--- config.mk ---
export PLATFORM = ihp-sg13g2
export DESIGN_NAME = fp_norm_round_pipe_flat
export DESIGN_NICKNAME = d
export VERILOG_FILES = /design/src/rtl/fp_norm_round_pipe_if.sv /design/src/rtl/fp_norm_round_pipe.sv /design/src/flat_wrapper.sv
export SDC_FILE = /design/constraint.sdc
export NUM_CORES = 1
export LEC_CHECK = 0
export ABC_CLOCK_PERIOD_IN_PS = 2200
export BUFFER_PORTS_ARGS = -buffer_cell sg13g2_buf_4
export CORE_AREA = 18 18 191 194
export DETAILED_ROUTE_END_ITERATION = 12
export DIE_AREA = 0 0 209 212
export GPL_TIMING_DRIVEN = 0
export PLACE_DENSITY_LB_ADDON = 0.3
export RECOVER_POWER = 100
export SLEW_MARGIN = 20
export SYNTH_ARGS = -nofsm -noshare
export SYNTH_HDL_FRONTEND = slang
export SYNTH_SLANG_ARGS = --single-unit
--- constraint.sdc ---
create_clock -name clk -period 2.2 [get_ports clk]
set_input_delay 0.33 -clock clk [delete_from_list [all_inputs] [get_ports clk]]
set_output_delay 0.33 -clock clk [all_outputs]
set_load 0.01 [all_outputs]
--- src/rtl/fp_norm_round_pipe_if.sv ---
// fp_norm_round_pipe_if: handshake and data bundle for the normalise-and-round pipe
//   in_valid/in_ready  : input word handshake
//   in_cout, in_sig, in_grs, in_exp, in_sign, in_neg : raw adder result
//   out_valid/out_ready: result handshake
//   out_sig, out_exp, out_sign, out_zero, out_of, out_uf : rounded result and flags
//   master = producer/consumer side, slave = the pipe itself
interface fp_norm_round_pipe_if #(parameter int SIG_W = 24, parameter int EXP_W = 8);
  logic             in_valid;
  logic             in_ready;
  logic             in_cout;
  logic [SIG_W-1:0] in_sig;
  logic [2:0]       in_grs;
  logic [EXP_W-1:0] in_exp;
  logic             in_sign;
  logic             in_neg;
  logic             out_valid;
  logic             out_ready;
  logic [SIG_W-1:0] out_sig;
  logic [EXP_W-1:0] out_exp;
  logic             out_sign;
  logic             out_zero;
  logic             out_of;
  logic             out_uf;
  modport master (
    output in_valid, in_cout, in_sig, in_grs, in_exp, in_sign, in_neg, out_ready,
    input  in_ready, out_valid, out_sig, out_exp, out_sign, out_zero, out_of, out_uf
  );
  modport slave (
    input  in_valid, in_cout, in_sig, in_grs, in_exp, in_sign, in_neg, out_ready,
    output in_ready, out_valid, out_sig, out_exp, out_sign, out_zero, out_of, out_uf
  );
endinterface

--- src/rtl/fp_norm_round_pipe.sv ---
// fp_norm_round_pipe: 3-stage valid/ready normalise and round-to-nearest-even stage
//   clk   : clock, all state on rising edge
//   rst_n : synchronous active-low reset
//   io    : fp_norm_round_pipe_if.slave (input word, result, flags, handshakes)
module fp_norm_round_pipe #(
  parameter int SIG_W = 24,
  parameter int EXP_W = 8
) (
  input logic clk,
  input logic rst_n,
  fp_norm_round_pipe_if.slave io
);
  localparam int W = SIG_W + 3;
  localparam int L = $clog2(W);
  localparam int P = 1 << L;
  localparam logic [L-1:0] ONE_L = {{(L-1){1'b0}}, 1'b1};
  localparam logic signed [EXP_W+1:0] ONE_E = {{(EXP_W+1){1'b0}}, 1'b1};
  localparam logic signed [EXP_W+1:0] MAX_E = {2'b00, {EXP_W{1'b1}}};
  logic v1, v2, v3;
  logic r1, r2, r3;
  logic [W-1:0] w1, w2;
  logic signed [EXP_W+1:0] e1, e2;
  logic g1, g2, z2, u2;
  logic [SIG_W-1:0] sig_q;
  logic [EXP_W-1:0] exp_q;
  logic sign_q, zero_q, of_q, uf_q;
  // Handshake chain: a stage can take a word when empty or when it empties this cycle.
  assign r3 = ~v3 | io.out_ready;
  assign r2 = ~v2 | r3;
  assign r1 = ~v1 | r2;
  assign io.in_ready  = r1;
  assign io.out_valid = v3;
  assign io.out_sig   = sig_q;
  assign io.out_exp   = exp_q;
  assign io.out_sign  = sign_q;
  assign io.out_zero  = zero_q;
  assign io.out_of    = of_q;
  assign io.out_uf    = uf_q;
  logic [SIG_W+3:0] wi, wn;
  logic [W-1:0] w1_n;
  logic signed [EXP_W+1:0] e1_n;
  assign wi = {io.in_cout, io.in_sig, io.in_grs};
  assign wn = io.in_neg ? ~wi + 1'b1 : wi;
  // A carry folds the dropped bit into sticky so rounding still sees it.
  assign w1_n = wn[SIG_W+3] ? {wn[SIG_W+3:2], wn[1] | wn[0]} : wn[SIG_W+2:0];
  assign e1_n = {2'b00, io.in_exp} + {{(EXP_W+1){1'b0}}, wn[SIG_W+3]};
  // Heap-ordered LZC tree; node n has children 2n (more significant) and 2n+1.
  // The word is left-aligned in a power-of-two field padded with zeros below,
  // so a nonzero word always finds its leading one inside its own bits.
  logic [P-1:0] pw;
  logic         v [1:2*P-1];
  logic [L-1:0] c [1:2*P-1];
  assign pw = P'(w1) << (P - W);
  for (genvar i = 0; i < P; i++) begin : g_leaf
    assign v[P+i] = pw[P-1-i];
    assign c[P+i] = '0;
  end
  for (genvar d = 0; d < L; d++) begin : g_lvl
    for (genvar i = 0; i < (1 << d); i++) begin : g_node
      localparam int N = (1 << d) + i;
      assign v[N] = v[2*N] | v[2*N+1];
      assign c[N] = v[2*N] ? c[2*N] : (c[2*N+1] | (ONE_L << (L - 1 - d)));
    end
  end
  logic zero2_n, uf2_n;
  logic signed [EXP_W+1:0] ez;
  logic [W-1:0] w2_n;
  assign zero2_n = ~v[1];
  assign ez      = e1 - {{(EXP_W+2-L){1'b0}}, c[1]};
  assign uf2_n   = ~zero2_n & (ez < ONE_E);
  assign w2_n    = w1 << c[1];
  logic up, kill, of;
  logic [SIG_W:0] rs;
  logic [SIG_W-1:0] sig3;
  logic signed [EXP_W+1:0] e3;
  always_comb begin
    up   = w2[2] & (w2[1] | w2[0] | w2[3]);
    rs   = {1'b0, w2[SIG_W+2:3]} + {{SIG_W{1'b0}}, up};
    e3   = e2 + {{(EXP_W+1){1'b0}}, rs[SIG_W]};
    sig3 = rs[SIG_W] ? rs[SIG_W:1] : rs[SIG_W-1:0];
    of   = e3 >= MAX_E;
    kill = z2 | u2;
  end
  always_ff @(posedge clk) begin
    if (!rst_n) begin
      v1 <= 1'b0;
      v2 <= 1'b0;
      v3 <= 1'b0;
      w1 <= '0;
      w2 <= '0;
      e1 <= '0;
      e2 <= '0;
      g1 <= 1'b0;
      g2 <= 1'b0;
      z2 <= 1'b0;
      u2 <= 1'b0;
      sig_q  <= '0;
      exp_q  <= '0;
      sign_q <= 1'b0;
      zero_q <= 1'b0;
      of_q   <= 1'b0;
      uf_q   <= 1'b0;
    end else begin
      if (r1) v1 <= io.in_valid;
      if (r1 & io.in_valid) begin
        w1 <= w1_n;
        e1 <= e1_n;
        g1 <= io.in_sign ^ io.in_neg;
      end
      if (r2) v2 <= v1;
      if (r2 & v1) begin
        w2 <= w2_n;
        e2 <= ez;
        g2 <= g1;
        z2 <= zero2_n;
        u2 <= uf2_n;
      end
      if (r3) v3 <= v2;
      if (r3 & v2) begin
        sig_q  <= kill ? '0 : of ? {1'b1, {(SIG_W-1){1'b0}}} : sig3;
        exp_q  <= kill ? '0 : of ? {EXP_W{1'b1}} : e3[EXP_W-1:0];
        sign_q <= ~kill & g2;
        zero_q <= z2;
        of_q   <= ~kill & of;
        uf_q   <= u2 & ~z2;
      end
    end
  end
endmodule

--- src/flat_wrapper.sv ---
// flat-port wrapper written by rule: the top's interface ports become plain ports
module fp_norm_round_pipe_flat 
#(
  parameter int SIG_W = 24,
  parameter int EXP_W = 8
)
  (clk, rst_n, io_in_valid, io_in_cout, io_in_sig, io_in_grs, io_in_exp, io_in_sign, io_in_neg, io_out_ready, io_in_ready, io_out_valid, io_out_sig, io_out_exp, io_out_sign, io_out_zero, io_out_of, io_out_uf);
  fp_norm_round_pipe_if #(.SIG_W(SIG_W), .EXP_W(EXP_W)) io_i ();
  input logic clk;
  input logic rst_n;
  input wire logic [$bits(io_i.in_valid)-1:0] io_in_valid;
  input wire logic [$bits(io_i.in_cout)-1:0] io_in_cout;
  input wire logic [$bits(io_i.in_sig)-1:0] io_in_sig;
  input wire logic [$bits(io_i.in_grs)-1:0] io_in_grs;
  input wire logic [$bits(io_i.in_exp)-1:0] io_in_exp;
  input wire logic [$bits(io_i.in_sign)-1:0] io_in_sign;
  input wire logic [$bits(io_i.in_neg)-1:0] io_in_neg;
  input wire logic [$bits(io_i.out_ready)-1:0] io_out_ready;
  output wire logic [$bits(io_i.in_ready)-1:0] io_in_ready;
  output wire logic [$bits(io_i.out_valid)-1:0] io_out_valid;
  output wire logic [$bits(io_i.out_sig)-1:0] io_out_sig;
  output wire logic [$bits(io_i.out_exp)-1:0] io_out_exp;
  output wire logic [$bits(io_i.out_sign)-1:0] io_out_sign;
  output wire logic [$bits(io_i.out_zero)-1:0] io_out_zero;
  output wire logic [$bits(io_i.out_of)-1:0] io_out_of;
  output wire logic [$bits(io_i.out_uf)-1:0] io_out_uf;
  assign io_i.in_valid = io_in_valid;
  assign io_i.in_cout = io_in_cout;
  assign io_i.in_sig = io_in_sig;
  assign io_i.in_grs = io_in_grs;
  assign io_i.in_exp = io_in_exp;
  assign io_i.in_sign = io_in_sign;
  assign io_i.in_neg = io_in_neg;
  assign io_i.out_ready = io_out_ready;
  assign io_in_ready = io_i.in_ready;
  assign io_out_valid = io_i.out_valid;
  assign io_out_sig = io_i.out_sig;
  assign io_out_exp = io_i.out_exp;
  assign io_out_sign = io_i.out_sign;
  assign io_out_zero = io_i.out_zero;
  assign io_out_of = io_i.out_of;
  assign io_out_uf = io_i.out_uf;
  fp_norm_round_pipe #(.SIG_W(SIG_W), .EXP_W(EXP_W)) u_core (.clk(clk), .rst_n(rst_n), .io(io_i));
endmodule
==> results of run 1 <==
## cells by family (layout without fill, tap and decap cells)
family	after synthesis	count (layout)	synth area share, %
muxes	63	63	8.47
other	1	116	0.0451
buffers and inverters	155	384	7.50
AOI/OAI and AO/OA	294	294	18.4
xor gates and xnor gates	50	50	4.51
and+or+nand+nor	465	465	25.7
DFF	116	116	35.3
## synth_stat cells (5+ instances only)
master / count / area (µm²)
a22oi_1: 32 / 347
o21ai_1: 104 / 943
or4_1: 5 / 72.6
or2_1: 19 / 172
nand3_1: 53 / 481
nand2b_1: 25 / 227
a21o_1: 40 / 508
nor2_1: 108 / 784
and2_1: 26 / 236
xor2_1: 20 / 290
dfrbpq_1: 116 / 5680
nor4_1: 19 / 207
nand2_1: 109 / 791
a21oi_1: 100 / 907
nor2b_1: 12 / 109
nor4_2: 9 / 196
nand3b_1: 5 / 63.5
xnor2_1: 30 / 435
mux2_1: 52 / 943
buf_4: 10 / 145
nand4_1: 26 / 283
inv_1: 33 / 180
buf_1: 90 / 653
a221oi_1: 17 / 247
buf_2: 20 / 181
nor3_1: 32 / 290
mux4_1: 11 / 419
and4_1: 6 / 87.1
## how the worst max path moves through the flow
| stage | from | end | cells past startpoint |
|---|---|---|---|
| 3_5_place_dp | io_in_sig[7] | u_core.w1[9]$_SDFFE_PN0P_ | 13 |
| 4_1_cts | u_core.w1[21]$_SDFFE_PN0P_ | u_core.w2[24]$_SDFFE_PN0P_ | 15 |
| 3_3_place_gp | io_in_sig[7] | u_core.w1[9]$_SDFFE_PN0P_ | 12 |
| 2_1_floorplan | io_in_grs[0] | u_core.e1[3]$_SDFFE_PN0P_ | 11 |
| 6_report | u_core.w1[24]$_SDFFE_PN0P_ | u_core.w2[26]$_SDFFE_PN0P_ | 14 |
| 5_1_grt | u_core.w1[15]$_SDFFE_PN0P_ | u_core.w2[14]$_SDFFE_PN0P_ | 14 |
## flip-flops by register name, summed over array words and instances, names as in the netlist, 8 cells and up
signal / cells
u_core.e2: 10
u_core.io.out_sig: 24
u_core.e1: 9
u_core.w2: 27
u_core.w1: 27
u_core.io.out_exp: 8
## worst min-delay path, stage by stage
cell	delay, ps
buf_4	60
inv_1	30
a21oi_1	50
## layout make-up
type                            instances  area (µm²)
Tie cell                              116         842
Clock inverter                         12        65.3
Fill cell                            1465        9560
Clock buffer                           49        1500
Buffer                                116        1040
Inverter                               33         180
Multi-Input combinational cell        872        9310
Sequential cell                       116        5680
Timing Repair Buffer                  174        1780
## timing repair
action	in CTS	in global routing
hold buffers	0	0
endpoints found under the setup margin	65	55
setup buffers	23	27
resized for setup	30	47
pin swaps	10	25
cloned	0	0
## routing by layer
layer   vias to the layer above  track usage (%)
Metal1                     4685                -
Metal2                     4273             31.2
Metal3                      611             15.9
Metal4                       16             1.98
Metal5                        -                0
## where the power goes
group	total [mW]	switching, mW	internal (mW)
clock network	3.05	0.880	2.17
registers	3.08	0.0692	3.01
logic	1.52	0.806	0.710
total	7.64	1.76	5.89
## through the flow
stage / cell area [µm²] / total power, mW / setup TNS [ps] / hold WS (ps)
5_1_grt: 20400 / 7.87 / -355 / 94.7
6_report: 20400 / 7.64 / 0 / 133
3_3_place_gp: 17900 / 4.34 / -6530 / 276
4_1_cts: 20200 / 7.53 / -3.94 / 115
3_5_place_dp: 18300 / 4.42 / -23320 / 280
2_1_floorplan: 16900 / 4.06 / 0 / 271
==> impl_metrics.yaml, run 1 <==
worst_setup_path:
  worst-path-buf-inv: 6
  crit_required_ps: 2450
  crit_arrival_ps: 2440
  slowest_delay_ps: 210
  cp_max_fo: 8
  ff2ff_path_depth: 14
  crit_path_start_kind: "flop"
  critPathSlowestCell: "a221oi_1"
  cpLargestDelayFamily: "simple AND/OR/NAND/NOR gates"
  r2r_start: "u_core.w1[24]$_SDFFE_PN0P_"
  r2r_slack_ps: 6
  rr_endpoint: "u_core.w2[26]$_SDFFE_PN0P_"
  crit_path_cell_trace: "buf_8 -> nor4_2 -> buf_1 -> and4_1 -> buf_2 -> buf_4 -> a21oi_2 -> buf_2 -> a221oi_1 -> or2_1 -> buf_1 -> and2_1 -> or4_1 -> nor2b_1"
  crit_path_end_kind: "flop"
  critPathKind: "reg2reg"
clocking:
  cts_max_level: 5
  clk_latency_ps: 370
  cts-buffers-inserted: 49
  cts_tree: "done"
  cts_root_buffer: "buf_8"
  cts_max_path_buffers: 3
  path_clk_slew_ps: 30
  cts_sinks: 116
die:
  die-area_mm2: 0.0443
  dieHeight_um: 212
  io_pins: 80
  n_tap_cell: 0
  die_w_um: 209
  start_util_pct: 53.7
  core.rowCount: 46
  core_area_mm2: 0.0300
status:
  violations: "fanout limit"
  status: "finished, violations left"
sta:
  drv_fanout: 1
  tightest_slew_ps: 473
  fmax_mhz: 456
  final.setup_skew_ps: 18.0
  fin_crit_ps: 2190
  setup_viol: 0
  min_period_over_period_pct: 99.7
  finalMaxSlewViolations: 0
  worst_slack_ps: 5.89
  max-slew-margin-rel_pct: 81.2
  hold_violations: 0
layout:
  areaGrowthSynthToFinish_pct: 26.8
  final_common_cell: "buf_1"
  drive_above_1_share_pct: 11.5
  final_cells: 1488
  post-route-util_pct: 68.1
  diodes: 0
  fin_nets: 1520
  layout_common_cells: "buf_1 (179), tiehi (116), dfrbpq_1 (115), nor2_1 (108), nand2_1 (106)"
drt:
  drtIter0Drc: 813
  dr.pass1.iters: 5
  drt-metal2-wl_um: 20100
  vias: 9585
  drc_errors: 0
  maxUsedRoutingLayer: "Metal5"
  metal3_length_um: 15600
  drt-total-wl_um: 40600
  wl_metal4_um: 4760
  post_drt_wl_per_cell_um: 27.3
  vias_per_cell: 6.44
  ant_nets: 0
yosys:
  avgSynthCellArea_um2: 14.1
  yosysWarnings: 1
  synth-seq-cells: 116
  synthCells: 1144
  synthDistinctLibCells: 36
  syn_area_mm2: 0.0161
  synth_seq_area_share_pct: 35.3
  ys.flop_type: "dfrbpq_1"
min_path:
  hold_path.class: "in2reg"
  whs_endpoint: "u_core.v1$_SDFFE_PN0P_"
  worstHoldPathCells: 3
  hold_path_startpoint: "io_in_valid"
global_route:
  grt_pass1_wl_um: 60900
  grt_max_degree: 17
  track_usage_pct: 11.7
  antenna_found_initial: 0
  grt_overflow: 0
  grt_pass1_vias: 9065
place:
  place_congestion: 0.533
  io_buffers: 64
  dp.cells: 1385
  dp_hpwl_um: 30600
  place_ws_ps: -643
power:
  power.density_mw_per_mm2: 375
  p_leak_nw: 725
  peakVddDrop_mv: 12.4
run:
  cap_violations: 0
No activity file was read; power rests on OpenSTA's default activity.
==> run 2, diff against run 1 <==
- CELL_PAD_IN_SITES_DETAIL_PLACEMENT: not set -> 1
- CELL_PAD_IN_SITES_GLOBAL_PLACEMENT: not set -> 1
- CORE_AREA: 18 18 191 194 -> 18 18 203 206
- DIE_AREA: 0 0 209 212 -> 0 0 221 224
==> impl_metrics.yaml, run 2 (synthesis results as in run 1) <==
drt:
  drtIter0Drc: 875
  wl_metal4_um: 4990
  drt-metal2-wl_um: 26100
  vias_per_cell: 6.80
  drt-total-wl_um: 49000
  ant_nets: 0
  post_drt_wl_per_cell_um: 33.3
  drc_errors: 0
  metal3_length_um: 18000
  vias: 10000
  dr.pass1.iters: 5
die:
  dieHeight_um: 224
  core_area_mm2: 0.0341
  start_util_pct: 47.1
  die-area_mm2: 0.0495
  n_tap_cell: 0
  die_w_um: 221
  io_pins: 80
  core.rowCount: 49
clocking:
  cts_max_path_buffers: 3
  cts_root_buffer: "buf_8"
  cts_hold_buf: 0
  cts_max_level: 5
  path_clk_slew_ps: 30
  cts_tree: "done"
  clk_latency_ps: 370
  cts-buffers-inserted: 49
  cts_sinks: 116
layout:
  fin_nets: 1506
  diodes: 0
  final_common_cell: "buf_1"
  final_cell_area_mm2: 0.0204
  areaGrowthSynthToFinish_pct: 26.7
  layout_common_cells: "buf_1 (176), tiehi (116), dfrbpq_1 (108), nand2_1 (107), nor2_1 (105)"
  drive_above_1_share_pct: 12.1
power:
  peakVddDrop_mv: 9.34
  power.density_mw_per_mm2: 382
  p_leak_nw: 820
  power_mw: 7.78
worst_setup_path:
  r2r_start: "u_core.w1[20]$_SDFFE_PN0P_"
  ff2ff_path_depth: 13
  crit_path_end_kind: "flop"
  critPathKind: "reg2reg"
  crit_required_ps: 2440
  cp_max_fo: 8
  crit_path_start_kind: "flop"
  rr_endpoint: "u_core.w2[21]$_SDFFE_PN0P_"
  crit_arrival_ps: 2500
  r2r_slack_ps: -70
global_route:
  grt_pass1_wl_um: 70500
  grt_max_degree: 17
  grt_overflow: 0
  track_usage_pct: 12.3
  grt_pass1_vias: 9645
  antenna_found_initial: 0
sta:
  finalMaxSlewViolations: 0
  drv_fanout: 1
  hold_violations: 0
  tightest_slew_ps: 403
  setup_viol: 4
  worst_slack_ps: -67.0
  final.setup_skew_ps: 11.4
  max-slew-margin-rel_pct: 83.9
  min_period_over_period_pct: 103
  fin_crit_ps: 2270
  fmax_mhz: 441
status:
  violations: "fanout limit, setup timing"
  status: "finished, violations left"
place:
  place_congestion: 0.513
  dpl_cell_area_mm2: 0.0183
  io_buffers: 64
  dp_hpwl_um: 34500
  place_ws_ps: -714
min_path:
  hold_path_startpoint: "io_in_valid"
  hold_path.class: "in2reg"
  worstHoldPathCells: 3
  whs_endpoint: "u_core.v1$_SDFFE_PN0P_"
run:
  cap_violations: 0
[run 2: cell count changes in the layout (fill, tap and decap cells not counted), sizes merged]
cell,before,now
dlygate4sd2,24,20
buf,315,305
[run 2: worst max path at each step]
stage,endpoint,from,slack [ps],depth (start not counted)
6_report,u_core.w2[21]$_SDFFE_PN0P_,u_core.w1[20]$_SDFFE_PN0P_,-70,13
3_3_place_gp,u_core.w1[12]$_SDFFE_PN0P_,io_in_sig[7],-460,11
2_1_floorplan,u_core.e1[3]$_SDFFE_PN0P_,io_in_grs[0],240,11
5_1_grt,u_core.w2[21]$_SDFFE_PN0P_,u_core.w1[18]$_SDFFE_PN0P_,-160,13
3_5_place_dp,u_core.w1[9]$_SDFFE_PN0P_,io_in_sig[7],-710,13
4_1_cts,u_core.u2$_SDFFE_PN0P_,u_core.w1[21]$_SDFFE_PN0P_,0.3,17
[run 2: metal layers]
| layer | track usage (%) | part of all wire, % | vias up |
|---|---|---|---|
| Metal1 | - | - | 4655 |
| Metal2 | 33.8 | 53 | 4787 |
| Metal3 | 16.0 | 37 | 571 |
| Metal4 | 1.48 | 10 | 5 |
| Metal5 | 0 | 0.022 | - |
[run 2: what timing repair did]
item                                    in CTS  in global routing
resized for setup                           38                 47
setup buffers                               23                 19
pin swaps                                   17                 19
endpoints found under the setup margin      68                 67
[run 2: final cells by class]
| type | instances | area (µm²) |
|---|---|---|
| clock buffer | 49 | 1500 |
| timing repair buffer | 168 | 1760 |
| inverter | 33 | 180 |
| sequential | 116 | 5700 |
| tie | 116 | 842 |
| clock inverter | 12 | 65.3 |
| buffer | 108 | 983 |
| fill | 2385 | 13800 |
| multi-input combinational | 872 | 9350 |
[run 2: metrics by stage]
stage,cells,setup TNS [ps],utilization [%],hold slack (ps)
floorplan,1259,0,-,271
global placement,1323,-8740,52.3,276
detailed placement,1385,-27750,53.6,280
CTS,1469,0,59.2,126
global route,1474,-2260,59.7,119
finish,1474,-129,59.7,143
[run 2: power by group]
part | total (mW) | internal, mW | switching [mW]
sequential | 3.10 | 3.01 | 0.0863
combinational | 1.58 | 0.720 | 0.863
clock | 3.09 | 2.17 | 0.926
total | 7.78 | 5.90 | 1.87
[run 2: worst max-delay path: stages, from the launching register on]
cell and delay (ps):
dfrbpq_1 250, nor4_2 220, nand4_1 160, buf_4 120, a21o_1 140, buf_8 90
nand2_2 70, buf_8 100, buf_2 80, mux2_1 220, mux2_1 180, a21o_1 170
a221oi_1 260, nor2_1 80
